File: src/rtl/stopwatch_ctrl.sv
// Stopwatch control: conditions the raw buttons/switches and sequences RUN, PAUSED
// and ADJUST, producing count ticks, counter clear and display blink.
module stopwatch_ctrl #(
    parameter int unsigned DIV_1HZ   = 100000000,
    parameter int unsigned DIV_2HZ   = 50000000,
    parameter int unsigned DB_CYCLES = 1000000
) (
    input  logic       clk_sel,
    input  logic       rst,
    input  logic       btn_pause_raw,
    input  logic       btn_clr_raw,
    input  logic       sw_adj_raw,
    input  logic       sw_sel_raw,
    output logic       tick,
    output logic       clr,
    output logic       adj,
    output logic       sel,
    output logic       paused,
    output logic       blink,
    output logic [1:0] state
);

    localparam int unsigned N_IN  = 4;
    localparam int unsigned DIV_W = 32;
    localparam int unsigned DB_W  = $clog2(DB_CYCLES + 1);

    typedef enum logic [1:0] {
        ST_RUN    = 2'b00,
        ST_PAUSED = 2'b01,
        ST_ADJUST = 2'b10
    } state_e;

    logic [N_IN-1:0]           raw;
    logic [N_IN-1:0]           sync1_q, sync1_d;
    logic [N_IN-1:0]           sync2_q, sync2_d;
    logic [N_IN-1:0]           db_q, db_d;
    logic [N_IN-1:0][DB_W-1:0] db_cnt_q, db_cnt_d;
    logic                      pause_prev_q, pause_prev_d;
    logic                      clr_prev_q, clr_prev_d;
    logic                      pause_evt_q, pause_evt_d;
    logic                      clr_q, clr_d;
    state_e                    state_q, state_d;
    logic                      ret_q, ret_d;
    logic [DIV_W-1:0]          div1_q, div1_d;
    logic [DIV_W-1:0]          div2_q, div2_d;
    logic                      tick_q, tick_d;
    logic                      blink_q, blink_d;
    logic                      adj_q, adj_d;
    logic                      paused_q, paused_d;
    logic                      run_stay, adj_stay, adj_entry, wrap1, wrap2;

    // Bit order shared by synchronizer, debounce and counter vectors.
    assign raw = {sw_sel_raw, sw_adj_raw, btn_clr_raw, btn_pause_raw};

    always_comb begin
        sync1_d  = raw;
        sync2_d  = sync1_q;
        db_d     = db_q;
        db_cnt_d = '0;
        // A level flips only after DB_CYCLES consecutive disagreeing cycles.
        for (int i = 0; i < int'(N_IN); i++) begin
            if (sync2_q[i] != db_q[i]) begin
                if (db_cnt_q[i] == DB_W'(DB_CYCLES - 1)) begin
                    db_d[i] = sync2_q[i];
                end else begin
                    db_cnt_d[i] = db_cnt_q[i] + DB_W'(1);
                end
            end
        end

        pause_prev_d = db_q[0];
        pause_evt_d  = db_q[0] & ~pause_prev_q;
        clr_prev_d   = db_q[1];
        clr_d        = db_q[1] & ~clr_prev_q;

        // ret: 0 returns to RUN, 1 returns to PAUSED; adj outranks pause.
        state_d = state_q;
        ret_d   = ret_q;
        case (state_q)
            ST_RUN: begin
                if (db_q[2]) begin
                    state_d = ST_ADJUST;
                    ret_d   = 1'b0;
                end else if (pause_evt_q) begin
                    state_d = ST_PAUSED;
                end
            end
            ST_PAUSED: begin
                if (db_q[2]) begin
                    state_d = ST_ADJUST;
                    ret_d   = 1'b1;
                end else if (pause_evt_q) begin
                    state_d = ST_RUN;
                end
            end
            ST_ADJUST: begin
                if (!db_q[2]) begin
                    state_d = ret_q ? ST_PAUSED : ST_RUN;
                end
            end
            default: begin
                state_d = ST_RUN;
            end
        endcase

        // Dividers advance only while staying in their state, so no tick lands
        // on the first cycle of a different state.
        run_stay  = (state_q == ST_RUN) && (state_d == ST_RUN);
        adj_stay  = (state_q == ST_ADJUST) && (state_d == ST_ADJUST);
        adj_entry = (state_q != ST_ADJUST) && (state_d == ST_ADJUST);
        wrap1     = run_stay && (div1_q == DIV_W'(DIV_1HZ - 1));
        wrap2     = adj_stay && (div2_q == DIV_W'(DIV_2HZ - 1));

        div1_d = div1_q;
        if (run_stay) begin
            div1_d = wrap1 ? '0 : div1_q + DIV_W'(1);
        end
        div2_d = div2_q;
        if (adj_entry) begin
            div2_d = '0;
        end else if (adj_stay) begin
            div2_d = wrap2 ? '0 : div2_q + DIV_W'(1);
        end
        if (clr_d) begin
            div1_d = '0;
            div2_d = '0;
        end
        tick_d = (wrap1 || wrap2) && !clr_d;

        blink_d = blink_q;
        if ((state_d != ST_ADJUST) || adj_entry) begin
            blink_d = 1'b1;
        end else if (wrap2 && !clr_d) begin
            blink_d = ~blink_q;
        end

        adj_d    = (state_d == ST_ADJUST);
        paused_d = (state_d == ST_PAUSED);
    end

    always_ff @(posedge clk_sel or posedge rst) begin
        if (rst) begin
            sync1_q      <= '0;
            sync2_q      <= '0;
            db_q         <= '0;
            db_cnt_q     <= '0;
            pause_prev_q <= 1'b0;
            clr_prev_q   <= 1'b0;
            pause_evt_q  <= 1'b0;
            clr_q        <= 1'b0;
            state_q      <= ST_RUN;
            ret_q        <= 1'b0;
            div1_q       <= '0;
            div2_q       <= '0;
            tick_q       <= 1'b0;
            blink_q      <= 1'b1;
            adj_q        <= 1'b0;
            paused_q     <= 1'b0;
        end else begin
            sync1_q      <= sync1_d;
            sync2_q      <= sync2_d;
            db_q         <= db_d;
            db_cnt_q     <= db_cnt_d;
            pause_prev_q <= pause_prev_d;
            clr_prev_q   <= clr_prev_d;
            pause_evt_q  <= pause_evt_d;
            clr_q        <= clr_d;
            state_q      <= state_d;
            ret_q        <= ret_d;
            div1_q       <= div1_d;
            div2_q       <= div2_d;
            tick_q       <= tick_d;
            blink_q      <= blink_d;
            adj_q        <= adj_d;
            paused_q     <= paused_d;
        end
    end

    assign tick   = tick_q;
    assign clr    = clr_q;
    assign adj    = adj_q;
    assign sel    = db_q[3];
    assign paused = paused_q;
    assign blink  = blink_q;
    assign state  = state_q;

endmodule

File: config.mk
export PLATFORM = asap7
export DESIGN_NAME = stopwatch_ctrl
export DESIGN_NICKNAME = d
export VERILOG_FILES = /design/src/rtl/stopwatch_ctrl.sv
export SDC_FILE = /design/constraint.sdc
export NUM_CORES = 1
export LEC_CHECK = 0
export BUFFER_PORTS_ARGS = -buffer_cell BUFx2_ASAP7_75t_R
export CORE_UTILIZATION = 25
export CORNER = TC
export CTS_CLUSTER_SIZE = 28
export DETAILED_ROUTE_END_ITERATION = 16
export SLEW_MARGIN = 5
export SYNTH_ARGS = -nofsm -noshare
export SYNTH_HDL_FRONTEND = slang
export SYNTH_SLANG_ARGS = --single-unit
File: constraint.sdc
# times in ps, capacitances in fF
create_clock -name clk_sel -period 618 [get_ports clk_sel]
set_input_delay 0 -clock clk_sel [delete_from_list [all_inputs] [get_ports clk_sel]]
set_output_delay 0 -clock clk_sel [all_outputs]
set_load 2 [all_outputs]
==> results of run 1 <==
critical path, cell delays in order (launching register included):
cell         delay, ps
DFFASRHQNx1         61
INVx1               27
NAND2x1             85
INVx1               42
AO21x1              39
NOR2x1              93
AND3x1              50
how the worst max path moves through the flow:
| stage | end | slack (ps) | depth (start not counted) | startpoint |
|---|---|---|---|---|
| 3_3_place_gp | div2_q[13] | 200 | 6 | db_q[1] |
| 6_report | div2_q[7] | 184 | 6 | db_q[1] |
| 5_1_grt | div2_q[19] | 167 | 6 | db_q[1] |
| 2_1_floorplan | db_cnt_q[59] | 258 | 7 | db_cnt_q[40] |
| 3_5_place_dp | div2_q[7] | 187 | 6 | db_q[1] |
| 4_1_cts | div2_q[4] | 190 | 6 | db_q[1] |
metal layers:
metal | wire length, µm | track usage, %
M2 | 840 | 10.4
M3 | 959 | 8.06
M4 | 117 | 1.41
M5 | 23 | 0.979
M6 | 0 | 0
M7 | 0 | 0
kinds of logic (layout without fill, tap and decap cells):
kind of cell | after synthesis | after routing | synth area share [%]
simple gates | 428 | 428 | 33.3
flops | 165 | 165 | 53.0
buf+inv | 61 | 112 | 2.80
compound gates | 51 | 51 | 4.93
xor+xnor | 44 | 44 | 5.98
other cells | 1 | 165 | 0.0370
timing repair:
item | in CTS | in global routing
hold buffers | 25 | 0
endpoints found under the hold margin | 76 | 0
setup buffers | 0 | 0
cells in the final DEF (no fill, tap or decap), types with 2 or more instances in the layout:
cell,Yosys,routed
AND2x2,45,45
AND3x1,99,99
AND4x1,16,16
AND5x1,8,8
AO21x1,5,5
AOI21x1,4,4
BUFx10,0,4
BUFx16f,0,16
BUFx2,18,39
BUFx3,2,2
BUFx8,0,5
DFFASRHQNx1,165,165
INVx1,39,38
INVx2,2,2
INVx3,0,4
NAND2x1,76,76
NOR2x1,16,16
NOR3x1,2,2
OA211x2,6,6
OA21x2,6,6
OAI21x1,27,27
OR2x2,45,45
OR3x1,61,61
OR4x1,39,39
OR5x1,19,19
TIEHIx1,1,165
XNOR2x2,5,5
XOR2x2,39,39
flip-flops by register name, indices dropped and copies added, names as in the netlist:
name	count
clr_prev_q	1
pause_prev_q	1
db_cnt_q	80
state	1
tick	1
div1_q	32
blink	1
db_q	4
ret_q	1
sync1_q	4
div2_q	32
adj	1
pause_evt_q	1
clr	1
sync2_q	4
power groups by stage:
stage / logic [mW] / registers [mW] / clock network, mW
floorplan: 0.0196 / 0.190 / 0
global placement: 0.0223 / 0.190 / 0
detailed placement: 0.0224 / 0.190 / 0
CTS: 0.0251 / 0.186 / 0.371
global route: 0.0273 / 0.186 / 0.382
finish: 0.0251 / 0.186 / 0.366
cell type report:
class	instances	area (µm²)	area share (%)
multi-input combinational	523	52.2	37.6
clock buffer	26	6.90	4.97
clock inverter	5	0.394	0.284
tap	160	4.67	3.36
inverter	41	1.87	1.35
timing repair buffer	40	2.95	2.12
tie	165	7.22	5.20
sequential	165	62.5	45.1
==> metrics.md, run 1 <==
| Metric | Value |
|---|---|
| Detail Placement HPWL | 1290 µm |
| Total die area | 563 µm² |
| Crit Path Class | reg2reg |
| Rows | 80 |
| Clk buf depth | 2 |
| CTS tree | done |
| Final Cell Area | 139 µm² |
| Synth Cell Area | 118 µm² |
| Final Slew Violations | 0 |
| Pre-CTS WS | 187 ps |
| Setup Viol. Count Final | 0 |
| Routed WL per cell | 1.72 µm |
| Share of layout cells above drive strength 1 | 22.9% |
| Area share of the largest cell type after synthesis | 53.0% |
| DR vias/cell | 6.71 |
| #FFs+latches synth | 165 |
| CTS root buf | BUFx8 |
| Logic pwr share | 4.3% |
| CP required | 675 ps |
| CTS clk-pin slew, worst paths | 13 ps |
| Worst hold start | sw_sel_raw |
| Post-layout util | 29.7% |
| Reg power frac | 32.2% |
| Worst setup skew after layout | 6.90 ps |
| Maximum number of pins on one net before global-route repair | 51 |
| GPL Wtd Cong | 0.513 |
| Drt initial violations | 216 |
| Clk Latency, worst-skew pair | 81 ps |
| Power Density | 4160 nW/µm² |
| # port buffers | 13 |
| Commonest cells post-synth | DFFASRHQNx1 (165), AND3x1 (99), NAND2x1 (76) |
| DP Area | 130 µm² |
| Worst Hold End | sync1_q[3] |
| Tcrit/Tclk final | 70.2% |
| Crit start category | register |
| P_sw | 152 µW |
| Top cell type by total area after synthesis | DFFASRHQNx1 |
| Ant diodes | 0 |
| Remaining antenna violation count | 0 |
| Fill cells | 2020 |
| Clock network fraction of design power | 63.4% |
| H-tree depth | 4 |
| Synth top area cells | DFFASRHQNx1 (53%), AND3x1 (7.3%), NAND2x1 (5.6%), XOR2x2 (5.3%), OR3x1 (4.5%) |
| Post-route setup slack | 184 ps |
| Max Fclk | 2.31 GHz |
| Starting density of the core | 25.2% |
| Vias in the first global route | 6792 |
| Worst vdd ir | 2.37 mV |
| Vias | 7546 |
| GRT overflow | 0 |
| Post-route minimum period | 434 ps |
| Chip width | 23.7 µm |
| Count leader, synth | DFFASRHQNx1 |
| DRC | 0 |
| Worst reg2reg setup slack | 184 ps |
| Status | finished, final reports clean |
| DR pass1 iterations | 3 |
| Final Instance Count excl. Fillers | 1125 |
| Worst slew margin | 35.4% |
| Final Net Count | 959 |
| Share of async-settable or async-resettable flops after synthesis | 100% |
| Core Box Area | 468 µm² |
| Overall power | 578 µW |
| Synthesis-to-layout area growth | 17.5% |
| Final TNS setup | 0 ps |
| Post-synthesis sequential area ratio | 53.0% |
| Worst reg2reg path depth | 6 |
| Crit-path max FO | 30 |
| RSZ-0062 raised after global routing | false |
| Post-synth top flop | DFFASRHQNx1 |
| Mean Syn Cell Area | 0.157 µm² |
| Synth unique cells | 29 |
| Worst-Margin Slew | 207 ps |
| Global-route wire length before repair | 3190 µm |
| Setup crit end kind | register |
| Cells after DPL | 1069 |
| HP Class | in2reg |
| Switching Fraction | 26.3% |
| Ys Warns | 1 |
| R2r startpoint | db_q[1] |
| Syn Inst Count | 750 |
| Fin Hold WS | 4.65 ps |
| Arrival time worst endpoint | 491 ps |
| Internal power | 426 µW |
| Number of clock sinks | 165 |
| CTS Buf Count | 17 |
| P_leak | 98.7 nW |
| Routed wire length | 1940 µm |
| Tot GR Track Use | 4.25% |
| Post-cts resize count | 0 |
| Final count of hold timing violations | 0 |
| Hold path depth | 6 |
| Die Ht | 23.7 µm |
| I/O pin count | 14 |
| Total of max-cap violations | 0 |
| Reg-to-Reg End | div2_q[7] |
Power figures use the tool's default switching activity.
==> run 2, diff against run 1 <==
- clock period: 618 -> 400 ps (I/O delays scaled with it)
==> run 2 against run 1 <==
Largest cell class unchanged. Total power is 49% higher. Maximum frequency is 18% higher. Critical path type unchanged. Non-clock buffer count is 13 higher. Design area is 0.50% higher. Wire length is 1.3% higher.
==> metrics.md, run 2 (same netlist as run 1, synthesis figures left out) <==
| Metric | Value |
|---|---|
| Setup Viol. Count Final | 0 (unchanged) |
| Number of clock sinks | 165 (unchanged) |
| CTS tree | done |
| Pre-CTS WS | 39.4 ps (-148 ps) |
| Total of max-cap violations | 0 (unchanged) |
| Total die area | 563 µm² (unchanged) |
| I/O pin count | 14 (unchanged) |
| Crit path from | div2_q[4] |
| Largest regs | db_cnt_q x80, div1_q x32, div2_q x32 |
| Vias | 7452 (-1.2%) |
| P_leak | 101 nW (+1.9%) |
| Detail Placement HPWL | 1320 µm (+2.5%) |
| Crit Path Class | reg2reg |
| Tot GR Track Use | 4.36% (+0.11 points) |
| Arrival time worst endpoint | 426 ps (-65 ps) |
| Status | finished, final reports clean |
| Rows | 80 (unchanged) |
| Worst-Margin Slew | 175 ps (-31.4 ps) |
| Routed WL per cell | 1.73 µm (+0.13%) |
| Clk buf depth | 2 (unchanged) |
| Max reg flops | 80 (unchanged) |
| Synthesis-to-layout area growth | 18.1% |
| Final count of hold timing violations | 0 (unchanged) |
| CTS Buf Count | 17 (unchanged) |
| Ant diodes | 0 (unchanged) |
| Crit-path max FO | 13 (-57%) |
| CTS root buf | BUFx8 |
| Worst setup skew after layout | 6.78 ps (-0.116 ps) |
| Fill cells | 2039 (+0.94%) |
| CTS clk-pin slew, worst paths | 15 ps (+2 ps) |
| H-tree depth | 4 (unchanged) |
| Starting density of the core | 25.2% (unchanged) |
| Worst hold start | sw_sel_raw |
| Vias in the first global route | 6909 (+1.7%) |
| # port buffers | 13 (unchanged) |
| Remaining antenna violation count | 0 (unchanged) |
| Worst slew margin | 45.2% (+9.8 points) |
| R2r startpoint | div2_q[4] |
| Maximum number of pins on one net before global-route repair | 56 (+9.8%) |
| DRC | 0 (unchanged) |
| Clk Latency, worst-skew pair | 80 ps (about the same) |
| Max Fclk | 2.72 GHz (+18%) |
| GPL Wtd Cong | 0.543 (+5.7%) |
| Footprint of the multi-input gates | 52.2 µm² (unchanged) |
| Routed wire length | 1970 µm (+1.3%) |
| Sequential Area | 62.5 µm² (unchanged) |
| HP Class | in2reg |
| Global-route wire length before repair | 3260 µm (+2.2%) |
| Post-route minimum period | 368 ps (-65.7 ps) |
| GRT overflow | 0 (unchanged) |
| Die Ht | 23.7 µm (unchanged) |
| Post-CTS setup buffers | 0 (unchanged) |
| Final Slew Violations | 0 (unchanged) |
| Final Net Count | 972 (+1.4%) |
| DR pass1 iterations | 3 (unchanged) |
| Power Density | 6160 nW/µm² (+48%) |
| Most frequent cells in the layout | DFFASRHQNx1 (165), TIEHIx1 (165), AND3x1 (99) |
| Drt initial violations | 191 (-12%) |
| Tcrit/Tclk final | 92.0% (+22 points) |
| CP required | 458 ps (-218 ps) |
| Core Box Area | 468 µm² (unchanged) |
| RSZ-0062 raised after global routing | false |
| Setup crit end kind | register |
| Chip width | 23.7 µm (unchanged) |
| Final TNS setup | 0 ps (unchanged) |
| Post-route setup slack | 32.2 ps (-152 ps) |
| Share of layout cells above drive strength 1 | 23.9% (+1.0 points) |
| Crit start category | register |
| DR vias/cell | 6.55 (-2.4%) |
| Most flop-heavy register | db_cnt_q |
| Worst vdd ir | 3.52 mV (+48%) |
==> run 2: metal layers <==
metal	routed length [µm]	up-vias	track usage, %
M2	846	4307	10.5
M1	-	2879	-
M4	111	30	1.25
M7	0	-	0
M6	0	0	0
M3	972	236	8.50
M5	35	0	1.17
==> run 2: report_power, final <==
part | internal [mW] | total, mW | switching [mW]
clock | 0.318 | 0.533 | 0.215
combinational | 0.0113 | 0.0397 | 0.0283
sequential | 0.283 | 0.287 | 0.00436
total | 0.612 | 0.859 | 0.247
==> run 2: worst max-delay path, stage by stage (launching register included) <==
cell         delay, ps
DFFASRHQNx1         69
OR4x1               42
OR3x1               44
OR4x1               77
OR3x1               54
XOR2x2              40
AND2x2              19
==> run 2: cell type report <==
class | count | share of cell area, %
clock buffer | 21 | 4.18
clock inverter | 10 | 0.648
inverter | 41 | 1.34
multi-input combinational | 523 | 37.4
sequential | 165 | 44.9
tap | 160 | 3.35
tie | 165 | 5.18
timing repair buffer | 53 | 3.01
==> run 2: path summary, 6_finish.rpt <==
path | to | slack (ps) | cells past startpoint
min reg2reg | sync2_q[3] | 45 | 1
max in group asynchronous | div2_q[19] | 269 | 7
min in group asynchronous | db_q[1] | 14 | 6
min | sync1_q[3] | 5 | 6
max | div2_q[29] | 32 | 6
max reg2reg | div2_q[29] | 32 | 6
==> run 2: metrics by stage <==
step           hold slack [ps]  area [µm²]  power [mW]  util (%)  std cells
2_1_floorplan            -10.4         125       0.323         -        914
3_3_place_gp              5.64         131       0.329      28.0       1082
3_5_place_dp              5.62         131       0.329      28.0       1082
4_1_cts                 0.0782         139       0.867      29.8       1137
5_1_grt                   2.08         139       0.888      29.8       1138
6_report                  5.03         139       0.859      29.8       1138
==> run 2: timing repair <==
item / CTS / global route
hold buffers: 24 / 1
gates resized for setup: 0 / 0
endpoints found under the hold margin: 78 / 2
==> run 3, diff against run 2 <==
- PLACE_DENSITY_LB_ADDON: not set -> 0.1
==> run 3 against run 2 <==
Maximum frequency shrank 0.18%. Worst hold slack improved by 8.4 ps. Wire length grew 13%. Non-clock buffer count up 12. Critical path depth unchanged. Combinational power grew 4%. Via count up 0.40%.
==> metrics.md, run 3 (same netlist as run 1, synthesis figures left out) <==
| Metric | Value |
|---|---|
| Setup crit end kind | register |
| DR pass1 iterations | 3 (unchanged) |
| Final Net Count | 984 (+1.2%) |
| Total die area | 563 µm² (unchanged) |
| Clk Latency, worst-skew pair | 89 ps (+9 ps) |
| Worst setup skew after layout | 17.1 ps (+10.3 ps) |
| Clock network fraction of design power | 62.8% (+0.8 points) |
| Routed WL per cell | 1.93 µm (+12%) |
| CP top delay family | simple AND/OR/NAND/NOR gates |
| Final Slew Violations | 0 (unchanged) |
| Most frequent cells in the layout | DFFASRHQNx1 (165), TIEHIx1 (165), AND3x1 (99) |
| CTS Buf Count | 17 (unchanged) |
| Ant diodes | 0 (unchanged) |
| Max Fclk | 2.71 GHz (-0.18%) |
| Max reg flops | 80 (unchanged) |
| Most flop-heavy register | db_cnt_q |
| Routed wl M4 | 82 µm (-26%) |
| CTS root buf | BUFx8 |
| Maximum number of pins on one net before global-route repair | 63 (+13%) |
| Total of max-cap violations | 0 (unchanged) |
| Post-CTS setup buffers | 0 (unchanged) |
| P_sw | 243 µW (-1.9%) |
| CTS tree | done |
| DR vias/cell | 6.51 (-0.65%) |
| # port buffers | 13 (unchanged) |
| HP Class | in2async |
| CP required | 458 ps (about the same) |
| Rows | 80 (unchanged) |
| Worst reg2reg setup slack | 32 ps (about the same) |
| Fin Hold WS | 13.4 ps (+8.39 ps) |
| Global-route wire length before repair | 3590 µm (+10%) |
| Starting density of the core | 25.2% (unchanged) |
| Final count of hold timing violations | 0 (unchanged) |
| Post-route minimum period | 368 ps (+0.654 ps) |
| Detail Route M3 WL | 1070 µm (+10%) |
| Remaining antenna violation count | 0 (unchanged) |
| Wl on M2 | 1010 µm (+20%) |
| Power Density | 6260 nW/µm² (+1.6%) |
| Clk buf depth | 2 (unchanged) |
| Switching Fraction | 27.5% (-1.3 points) |
| Final TNS setup | 0 ps (unchanged) |
| CTS clk-pin slew, worst paths | 13 ps (-2 ps) |
| Worst slew margin | 63.7% (+19 points) |
| GRT overflow | 0 (unchanged) |
| Detail Placement HPWL | 1460 µm (+10%) |
| Tcrit/Tclk final | 92.1% (+0.16 points) |
| Share of layout cells above drive strength 1 | 24.8% (+0.92 points) |
| I/O pin count | 14 (unchanged) |
| Routed wire length | 2220 µm (+13%) |
| Tot GR Track Use | 5.10% (+0.74 points) |
| P_leak | 103 nW (+2.1%) |
| Status | finished, final reports clean |
| DRC | 0 (unchanged) |
| CP max stage delay | 78 ps (about the same) |
| Vias in the first global route | 6926 (+0.25%) |
| Internal power | 639 µW (+4.4%) |
| CP max stage cell | OR4x1 |
| Worst-Margin Slew | 116 ps (-59.2 ps) |
| Worst path cell trace | OR4x1 -> OR3x1 -> OR4x1 -> OR3x1 -> XOR2x2 -> AND2x2 |
| Core Box Area | 468 µm² (unchanged) |
| Post-layout util | 30.1% (+0.27 points) |
| Crit-path max FO | 13 (unchanged) |
| Number of clock sinks | 165 (unchanged) |
| R2r startpoint | div2_q[4] |
| Crit path from | div2_q[4] |
| Die Ht | 23.7 µm (unchanged) |
| Buf/Inv on CP | 0 (unchanged) |
| Drt initial violations | 243 (+27%) |
| GPL Wtd Cong | 0.526 (-3.1%) |
| Setup Viol. Count Final | 0 (unchanged) |
| H-tree depth | 4 (unchanged) |
| Synthesis-to-layout area growth | 19.1% |
| Reg power frac | 32.6% (-0.8 points) |
| Crit start category | register |
| Crit Path Class | reg2reg |
| Arrival time worst endpoint | 426 ps (about the same) |
| RSZ-0062 raised after global routing | false |
| Chip width | 23.7 µm (unchanged) |
| Worst vdd ir | 3.14 mV (-11%) |
| Largest regs | db_cnt_q x80, div1_q x32, div2_q x32 |
| Vias | 7482 (+0.40%) |
| Logic pwr share | 4.7% (about the same) |
==> run 3: metrics by stage <==
stage                     instances  setup WS, ps  cell area [µm²]  power, mW
final                          1150          31.5              141      0.881
after CTS                      1150          30.5              141      0.895
after global placement         1089          39.8              131      0.330
after global routing           1150          21.5              141      0.916
after floorplan                 914          39.8              125      0.323
after detailed placement       1089          37.9              131      0.329
==> run 3: cell type report <==
| class | instances | area, µm² |
|---|---|---|
| fillers | 2174 | 327 |
| flip-flops and latches | 165 | 62.5 |
| multi-input cells | 523 | 52.2 |
| tie cells | 165 | 7.22 |
| clock buffers | 25 | 6.49 |
| repair buffers | 65 | 5.22 |
| well taps | 160 | 4.67 |
| inverters | 41 | 1.88 |
| clock inverters | 6 | 0.481 |
==> run 3: repair_timing <==
action / in CTS / in global routing
endpoints found under the hold margin: 67 / 0
setup endpoints to repair: 0 / 0
hold buffers: 30 / 0
==> run 3: final timing paths <==
path	to	cells after the start
min in group clk_sel	sync1_q[3]	7
hold reg to reg	sync2_q[1]	1
setup reg to reg	div2_q[29]	6
hold / removal	blink	7
max in group asynchronous	div2_q[0]	8
setup / recovery	div2_q[29]	6
==> run 3: power by group through the flow <==
stage | sequential, mW | combinational, mW | clock (mW)
5_1_grt | 0.287 | 0.0451 | 0.584
4_1_cts | 0.287 | 0.0416 | 0.566
2_1_floorplan | 0.293 | 0.0303 | 0
3_3_place_gp | 0.293 | 0.0363 | 0
3_5_place_dp | 0.293 | 0.0362 | 0
6_report | 0.287 | 0.0411 | 0.553
==> run 3: worst reg2reg max path, stage delays in order, from the launching register on <==
cell         delay (ps)
DFFASRHQNx1          68
OR4x1                42
OR3x1                45
OR4x1                78
OR3x1                55
XOR2x2               39
AND2x2               19
==> run 3: metal layers <==
layer  vias to the layer above  global-route usage [%]  part of all wire (%)
M1                        2903                       -                     -
M2                        4394                    12.3                    45
M3                         152                    9.31                    48
M4                          33                    1.59                   3.7
M5                           0                    2.02                   2.5
M6                           0                       0                     0
M7                           -                       0                     0
